[config.mk]
export PLATFORM = asap7
export DESIGN_NAME = bram_heap_pq_flat
export DESIGN_NICKNAME = d
export VERILOG_FILES = /design/src/rtl/bram_heap_pq_if.sv /design/src/rtl/bram_heap_pq.sv /design/src/flat_wrapper.sv
export SDC_FILE = /design/constraint.sdc
export NUM_CORES = 1
export LEC_CHECK = 0
export BUFFER_PORTS_ARGS = -buffer_cell BUFx2_ASAP7_75t_R
export CORE_ASPECT_RATIO = 0.75
export CORE_MARGIN = 1.2
export CORE_UTILIZATION = 45
export CORNER = WC
export DETAILED_ROUTE_END_ITERATION = 10
export HOLD_SLACK_MARGIN = 5.0
export PLACE_DENSITY = 0.74
export SLEW_MARGIN = 20
export SYNTH_ARGS = -nofsm -noshare
export SYNTH_HDL_FRONTEND = slang
export SYNTH_SLANG_ARGS = --single-unit
[constraint.sdc]
# times in ps, capacitances in fF
create_clock -name CLK -period 1573 [get_ports CLK]
set_input_delay 78.65 -clock CLK [delete_from_list [all_inputs] [get_ports CLK]]
set_output_delay 78.65 -clock CLK [all_outputs]
set_load 2 [all_outputs]
[src/rtl/bram_heap_pq_if.sv]
// bram_heap_pq_if: operation handshake and status bundle of the heap priority queue
interface bram_heap_pq_if #(
   parameter int DATA_WIDTH = 16,
   parameter int CW         = 4
);
   logic                  i_op_valid;
   logic                  o_op_ready;
   logic [1:0]            i_op;
   logic [DATA_WIDTH-1:0] i_data;
   logic [DATA_WIDTH-1:0] o_top;
   logic [CW-1:0]         o_count;
   logic                  o_full;
   logic                  o_empty;
   logic                  o_err;
   modport master (output i_op_valid, i_op, i_data, input o_op_ready, o_top, o_count, o_full, o_empty, o_err);
   modport slave  (input i_op_valid, i_op, i_data, output o_op_ready, o_top, o_count, o_full, o_empty, o_err);
endinterface

[src/rtl/bram_heap_pq.sv]
// bram_heap_pq: binary-heap priority queue, root in a register and one dual-port RAM per lower level
module bram_heap_pq #(
   parameter int QUEUE_SIZE = 15,
   parameter int DATA_WIDTH = 16,
   parameter bit MAX_HEAP   = 1'b1
) (
   input logic           CLK,
   input logic           RSTn,
   bram_heap_pq_if.slave bus
);
   localparam int D  = $clog2(QUEUE_SIZE + 1);
   localparam int AW = D - 1;
   localparam int LW = $clog2(D + 1);
   typedef enum logic [2:0] {IDLE, PUSH_RD, POP_LAST, SIFT_RD, WAIT, CMP_WR} state_t;
   typedef enum logic [1:0] {M_PUSH, M_POP, M_SIFT} mode_t;
   state_t                r_state, w_next;
   mode_t                 r_mode;
   logic [D-1:0]          r_count, r_bound, r_node, r_target, w_cnt_inc, w_pchild, w_cbest;
   logic [LW-1:0]         r_lvl, r_tlev, w_clvl;
   logic [DATA_WIDTH-1:0] r_root, r_cur, w_prd, w_best;
   logic [D:0]            w_c0, w_c1;
   logic                  r_err, w_acc, w_push, w_pop, w_repl, w_rej, w_empty, w_full;
   logic                  w_cbt, w_v0, w_pick1, w_swap;
   logic [LW-1:0]         w_a_lvl, w_b_lvl;
   logic [AW-1:0]         w_a_addr, w_b_addr;
   logic                  w_a_re, w_a_we, w_b_re, w_b_we;
   logic [DATA_WIDTH-1:0] w_a_wd, w_b_wd;
   logic [DATA_WIDTH-1:0] w_da [2**LW];
   logic [DATA_WIDTH-1:0] w_db [2**LW];

   function automatic logic better(input logic [DATA_WIDTH-1:0] a, input logic [DATA_WIDTH-1:0] b);
      return MAX_HEAP ? (a > b) : (a < b);
   endfunction

   function automatic logic [LW-1:0] msb(input logic [D-1:0] x);
      msb = '0;
      for (int i = 0; i < D; i++) if (x[i]) msb = LW'(i);
   endfunction

   assign w_empty   = (r_count == '0);
   assign w_full    = (r_count == D'(QUEUE_SIZE));
   assign w_acc     = bus.i_op_valid & (r_state == IDLE);
   assign w_rej     = w_acc & ((bus.i_op == 2'b11) | ((bus.i_op == 2'b00) & w_full) | ((bus.i_op == 2'b01) & w_empty));
   assign w_push    = w_acc & (((bus.i_op == 2'b00) & !w_full) | ((bus.i_op == 2'b10) & w_empty));
   assign w_pop     = w_acc & (bus.i_op == 2'b01) & !w_empty;
   assign w_repl    = w_acc & (bus.i_op == 2'b10) & !w_empty;
   assign w_cnt_inc = r_count + 1'b1;
   assign w_clvl    = r_lvl + 1'b1;
   // push path: next node toward the target slot is the target's prefix one level deeper
   assign w_pchild  = r_target >> (r_tlev - r_lvl - 1'b1);
   assign w_prd     = w_da[r_lvl];
   assign w_cbt     = better(r_cur, w_prd);
   assign w_c0      = {r_node, 1'b0};
   assign w_c1      = {r_node, 1'b1};
   assign w_v0      = (w_c0 <= {1'b0, r_bound});
   assign w_pick1   = (w_c1 <= {1'b0, r_bound}) & better(w_db[w_clvl], w_da[w_clvl]);
   assign w_best    = w_pick1 ? w_db[w_clvl] : w_da[w_clvl];
   assign w_cbest   = w_pick1 ? w_c1[D-1:0] : w_c0[D-1:0];
   assign w_swap    = w_v0 & better(w_best, r_cur);

   always_ff @(posedge CLK or negedge RSTn) begin
      if (!RSTn) r_state <= IDLE;
      else       r_state <= w_next;
   end

   always_comb begin
      w_next   = r_state;
      w_a_lvl  = w_clvl;
      w_a_addr = '0;
      w_a_re   = 1'b0;
      w_a_we   = 1'b0;
      w_a_wd   = r_cur;
      w_b_lvl  = w_clvl;
      w_b_addr = w_c1[AW-1:0];
      w_b_re   = 1'b0;
      w_b_we   = 1'b0;
      w_b_wd   = w_best;
      case (r_state)
         IDLE:     w_next = (w_push & !w_empty) ? PUSH_RD : (w_pop & (r_count != D'(1))) ? POP_LAST : w_repl ? SIFT_RD : IDLE;
         PUSH_RD: begin
            w_a_addr = w_pchild[AW-1:0];
            w_a_re   = 1'b1;
            w_next   = WAIT;
         end
         POP_LAST: begin
            w_a_lvl  = r_tlev;
            w_a_addr = r_target[AW-1:0];
            w_a_re   = 1'b1;
            w_next   = WAIT;
         end
         SIFT_RD: begin
            w_a_addr = w_c0[AW-1:0];
            w_a_re   = w_v0;
            w_b_re   = w_v0;
            w_next   = w_v0 ? WAIT : IDLE;
         end
         WAIT:     w_next = CMP_WR;
         CMP_WR: begin
            w_a_lvl  = (r_mode == M_SIFT) ? w_clvl : r_lvl;
            w_a_addr = (r_mode == M_SIFT) ? w_cbest[AW-1:0] : r_node[AW-1:0];
            w_a_we   = (r_mode == M_PUSH) | (w_swap & (r_mode == M_SIFT));
            w_a_wd   = ((r_mode == M_SIFT) | (r_node == r_target) | w_cbt) ? r_cur : w_prd;
            w_b_lvl  = r_lvl;
            w_b_addr = r_node[AW-1:0];
            w_b_we   = w_swap & (r_mode == M_SIFT) & (r_lvl != '0);
            w_next   = (r_mode == M_PUSH) ? ((r_node != r_target) ? PUSH_RD : IDLE) :
                       ((r_mode == M_POP) | w_swap) ? SIFT_RD : IDLE;
         end
         default:  w_next = IDLE;
      endcase
   end

   always_ff @(posedge CLK or negedge RSTn) begin
      if (!RSTn) begin
         r_count  <= '0;
         r_root   <= '0;
         r_cur    <= '0;
         r_err    <= 1'b0;
         r_mode   <= M_PUSH;
         r_bound  <= '0;
         r_node   <= '0;
         r_target <= '0;
         r_lvl    <= '0;
         r_tlev   <= '0;
      end else begin
         r_err <= w_rej;
         if (w_push) begin
            r_count  <= w_cnt_inc;
            r_mode   <= M_PUSH;
            r_target <= w_cnt_inc;
            r_tlev   <= msb(w_cnt_inc);
            r_node   <= D'(1);
            r_lvl    <= '0;
            r_root   <= (w_empty | better(bus.i_data, r_root)) ? bus.i_data : r_root;
            r_cur    <= better(bus.i_data, r_root) ? r_root : bus.i_data;
         end
         if (w_pop) begin
            r_count  <= r_count - 1'b1;
            r_mode   <= M_POP;
            r_target <= r_count;
            r_tlev   <= msb(r_count);
            r_node   <= D'(1);
            r_lvl    <= '0;
         end
         if (w_repl) begin
            r_mode  <= M_SIFT;
            r_root  <= bus.i_data;
            r_cur   <= bus.i_data;
            r_bound <= r_count;
            r_node  <= D'(1);
            r_lvl   <= '0;
         end
         if (r_state == PUSH_RD) begin
            r_node <= w_pchild;
            r_lvl  <= w_clvl;
         end
         if (r_state == CMP_WR && r_mode == M_PUSH && w_cbt) r_cur <= w_prd;
         // pop: former last entry becomes the root, then sifts down over the shrunken heap
         if (r_state == CMP_WR && r_mode == M_POP) begin
            r_root  <= w_da[r_tlev];
            r_cur   <= w_da[r_tlev];
            r_mode  <= M_SIFT;
            r_bound <= r_count;
         end
         if (r_state == CMP_WR && r_mode == M_SIFT && w_swap) begin
            if (r_lvl == '0) r_root <= w_best;
            r_node <= w_cbest;
            r_lvl  <= w_clvl;
         end
      end
   end

   for (genvar l = 0; l < 2**LW; l++) begin : g_lvl
      if (l >= 1 && l < D) begin : g_ram
         logic [DATA_WIDTH-1:0] r_mem [2**l];
         logic [DATA_WIDTH-1:0] r_da, r_db;
         always_ff @(posedge CLK) begin
            if (w_a_lvl == LW'(l) && w_a_we) r_mem[w_a_addr[l-1:0]] <= w_a_wd;
            if (w_b_lvl == LW'(l) && w_b_we) r_mem[w_b_addr[l-1:0]] <= w_b_wd;
            if (w_a_lvl == LW'(l) && w_a_re) r_da <= r_mem[w_a_addr[l-1:0]];
            if (w_b_lvl == LW'(l) && w_b_re) r_db <= r_mem[w_b_addr[l-1:0]];
         end
         assign w_da[l] = r_da;
         assign w_db[l] = r_db;
      end else begin : g_none
         assign w_da[l] = '0;
         assign w_db[l] = '0;
      end
   end

   assign bus.o_op_ready = (r_state == IDLE);
   assign bus.o_top      = r_root;
   assign bus.o_count    = r_count;
   assign bus.o_full     = w_full;
   assign bus.o_empty    = w_empty;
   assign bus.o_err      = r_err;
endmodule

[src/flat_wrapper.sv]
// flat-port wrapper written by rule: the top's interface ports become plain ports
module bram_heap_pq_flat 
#(
   parameter int QUEUE_SIZE = 15,
   parameter int DATA_WIDTH = 16,
   parameter bit MAX_HEAP   = 1'b1
)
  (CLK, RSTn, bus_i_op_valid, bus_i_op, bus_i_data, bus_o_op_ready, bus_o_top, bus_o_count, bus_o_full, bus_o_empty, bus_o_err);
  bram_heap_pq_if #(.DATA_WIDTH(DATA_WIDTH), .CW(4)) bus_i ();
  input logic CLK;
  input logic RSTn;
  input wire logic [$bits(bus_i.i_op_valid)-1:0] bus_i_op_valid;
  input wire logic [$bits(bus_i.i_op)-1:0] bus_i_op;
  input wire logic [$bits(bus_i.i_data)-1:0] bus_i_data;
  output wire logic [$bits(bus_i.o_op_ready)-1:0] bus_o_op_ready;
  output wire logic [$bits(bus_i.o_top)-1:0] bus_o_top;
  output wire logic [$bits(bus_i.o_count)-1:0] bus_o_count;
  output wire logic [$bits(bus_i.o_full)-1:0] bus_o_full;
  output wire logic [$bits(bus_i.o_empty)-1:0] bus_o_empty;
  output wire logic [$bits(bus_i.o_err)-1:0] bus_o_err;
  assign bus_i.i_op_valid = bus_i_op_valid;
  assign bus_i.i_op = bus_i_op;
  assign bus_i.i_data = bus_i_data;
  assign bus_o_op_ready = bus_i.o_op_ready;
  assign bus_o_top = bus_i.o_top;
  assign bus_o_count = bus_i.o_count;
  assign bus_o_full = bus_i.o_full;
  assign bus_o_empty = bus_i.o_empty;
  assign bus_o_err = bus_i.o_err;
  bram_heap_pq #(.QUEUE_SIZE(QUEUE_SIZE), .DATA_WIDTH(DATA_WIDTH), .MAX_HEAP(MAX_HEAP)) u_core (.CLK(CLK), .RSTn(RSTn), .bus(bus_i));
endmodule
==> reports/results.txt <==
Pwr dens -> 4710 nW/um^2
Overflow after GRT -> 0
Crit path from -> u_core.r_lvl[0]
Vias in the first global route -> 25,600
Skew final -> 17.3 ps
Clk slew on worst S/H paths -> 26 ps
Drt via density -> 9.21
Cell Rows -> 93
Minimum clock period -> 1552 ps
Share of layout cells above drive strength 1 -> 0.284
Setup violations, final -> 0
GRT Util Overall -> 0.122
Ys async rst share -> 0.156
Least-Margin Pin Slew -> 262 ps
Finished Layout Cells -> 3,393
Fill cells -> 4,171
Period Utilization, post-route -> 0.987
Root Driver -> BUFx8
CP Launch Type -> flip-flop
Slowest Stage Delay on Critical Path -> 164 ps
CP max FO -> 36
Placer Congestion -> 0.636
Num CTS Buffers -> 22
Reg2reg start -> u_core.r_lvl[0]
Antenna diode count -> 0
Most common cell after layout, fill and taps aside -> AO21x1
Worst EP required -> 1701 ps
Slew HR -> 0.182
CP Class -> reg2reg
Synth warnings -> 1
Placed Cells -> 3,331
Die Area -> 1010 sq um
CTS max path bufs -> 3
P&R area growth vs syn -> 2.52%
Most frequent cells in the layout -> AO21x1 (415), DFFHQNx1 (320), AND3x1 (308)
Dominant cell type by count on the critical path -> OA211x2
Register bit count reported by yosys -> 379
CP max-delay cell -> DFFASRHQNx1
IO Port Bufs -> 44
R2R depth -> 19
Final nets -> 3,166
Cell breakdown of the critical path -> NAND2x2 -> BUFx5 -> AOI211x1 -> OA211x2 -> OR4x1 -> OR5x1 -> OA31x2 -> OA211x2 -> BUFx6f -> NAND3x1 -> OA211x2 -> AND5x1 -> AND5x1 -> AO221x1 -> AND2x2 -> BUFx5 -> OR4x1 -> OAI21x1 -> AO21x1
RSZ-0062 raised after global routing -> no
Die Y -> 27.8 um
MaxCap Viol Count -> 0
Post-DP HPWL -> 7430 um
Lkg Pwr -> 4.74 uW
Core Region -> 849 sq um
DRC Markers -> 0
Synth unique cells -> 46
Latest clock arrival within the worst-skew pair -> 142 ps
Post-DR wirelength/cell -> 3.13 um
Final hold vios -> 0
Status -> complete, no violations
DRT Wirelength -> 10,600 um
Die Width -> 36.3 um
Seq/Total Area, Yosys -> 0.299
Setup crit end kind -> flip-flop
Syn avg cell area -> 0.120 sq um
Max-slew violation count -> 0
Worst VDD drop -> 2320 uV
Post-route ant nets -> 0
Sink Count -> 379
Initial DRC Count -> 866
First-pass GRT wire length -> 15,400 um
CTS tree -> built
Cell count after synthesis -> 3,228
Starting Density -> 0.456
Htree depth -> 1
FMAX -> 0.644 GHz
DR vias -> 31,300
Ports -> 45
Worst hold path type -> in2async
Syn Std Cell Area -> 387 sq um
TNS Setup -> 0 ps
Pin count of the biggest net entering global routing -> 86
1st-pass router iterations -> 5
CP arrival -> 1680 ps
Ys flop type -> DFFHQNx1
==> where the power goes <==
part,internal [uW],total [uW],leakage [uW],switching (uW)
combinational,563,1220,3.41,654
clock,87.8,177,0.196,88.9
sequential,378,472,1.14,93.0
==> synth_stat cells, drive strengths merged, types with 21 or more instances <==
master | number | area [sq um]
OR4 | 37 | 3.78
NOR2 | 115 | 10.1
OA22 | 21 | 3.06
AO21 | 416 | 36.4
OAI21 | 77 | 8.98
OA211 | 256 | 29.9
DFFASRHQN | 59 | 22.4
OR2 | 72 | 6.30
INV | 217 | 9.54
AOI211 | 21 | 3.67
AND2 | 137 | 12.0
OA21 | 127 | 13.0
DFFHQN | 320 | 93.3
AND4 | 35 | 3.57
AOI21 | 211 | 24.6
OR3 | 127 | 11.1
NAND2 | 190 | 16.7
AO211 | 38 | 8.86
BUF | 308 | 23.2
AND3 | 308 | 26.9
==> final cells by class <==
cell class              instances  area, sq um  area share
clock buffers                  28         7.89      0.0199
clock inverters                12         2.65     0.00668
inverters                     217         9.58      0.0241
multi-input cells            2323          239       0.601
flip-flops and latches        379          116       0.291
well taps                     233         6.79      0.0171
tie cells                      59         2.58     0.00650
repair buffers                142         13.0      0.0328
==> flip-flops by register name, indices dropped and copies added, names as in the netlist <==
register,flops
u_core.bus.o_count,4
u_core.bus.o_err,1
u_core.bus.o_top,16
u_core.g_lvl.g_ram.r_da,48
u_core.g_lvl.g_ram.r_db,48
u_core.g_lvl.g_ram.r_mem,224
u_core.r_bound,4
u_core.r_cur,16
u_core.r_lvl,3
u_core.r_mode,2
u_core.r_node,4
u_core.r_state,3
u_core.r_target,4
u_core.r_tlev,2
==> logic make-up (layout without fill, tap and decap cells) <==
family,count (synthesis),in the layout,synth area share
DFF,379,379,0.299
xor gates and xnor gates,29,29,0.0120
adders and majority gates,14,14,0.00493
buffers and inverters,525,399,0.0845
other,1,59,0.000113
AOI/OAI and AO/OA,1229,1229,0.355
and+or+nand+nor,1051,1051,0.245
==> metal layers <==
metal  vias to the layer above  track usage  wire length, um
M1                       11300            -                -
M2                       17000        0.306             3740
M3                        2836        0.225             4740
M4                         183       0.0508             1960
M5                           5       0.0127              167
M6                           0      0.00109                4
M7                           -            0                0
==> timing repair <==
item                      CTS  global route
hold endpoints to repair   39             0
hold buffers                7             0
setup buffers               0             0
==> critical path, delay by kind of cell, from the launching register on <==
kind / cells / cell delay [ps]
and+or+nand+nor: 8 / 597
AOI/OAI and AO/OA: 8 / 499
buffers and inverters: 3 / 216
DFF: 1 / 164
==> stage by stage <==
stage	total power (uW)	hold WS [ps]	setup WS [ps]	util	cell area, sq um
5_1_grt	1920	13.7	7.53	0.468	397
3_3_place_gp	1660	77.4	95.4	0.451	383
4_1_cts	1840	12.7	74.3	0.465	394
6_report	1870	13.1	21.0	0.468	397
2_1_floorplan	1510	50.4	389	-	390
3_5_place_dp	1660	78.3	84.5	0.452	383
==> final timing paths <==
kind / end / slack (ps)
min reg2reg: u_core.g_lvl[3].g_ram.r_mem[0][4] / 78
min in group CLK: u_core.bus.o_err / 19
min: u_core.bus.o_top[10] / 13
max in group asynchronous: u_core.r_node[2] / 1477
max: u_core.g_lvl[2].g_ram.r_mem[2][6] / 21
max reg2reg: u_core.g_lvl[2].g_ram.r_mem[2][6] / 21
Power figures use the tool's default switching activity.
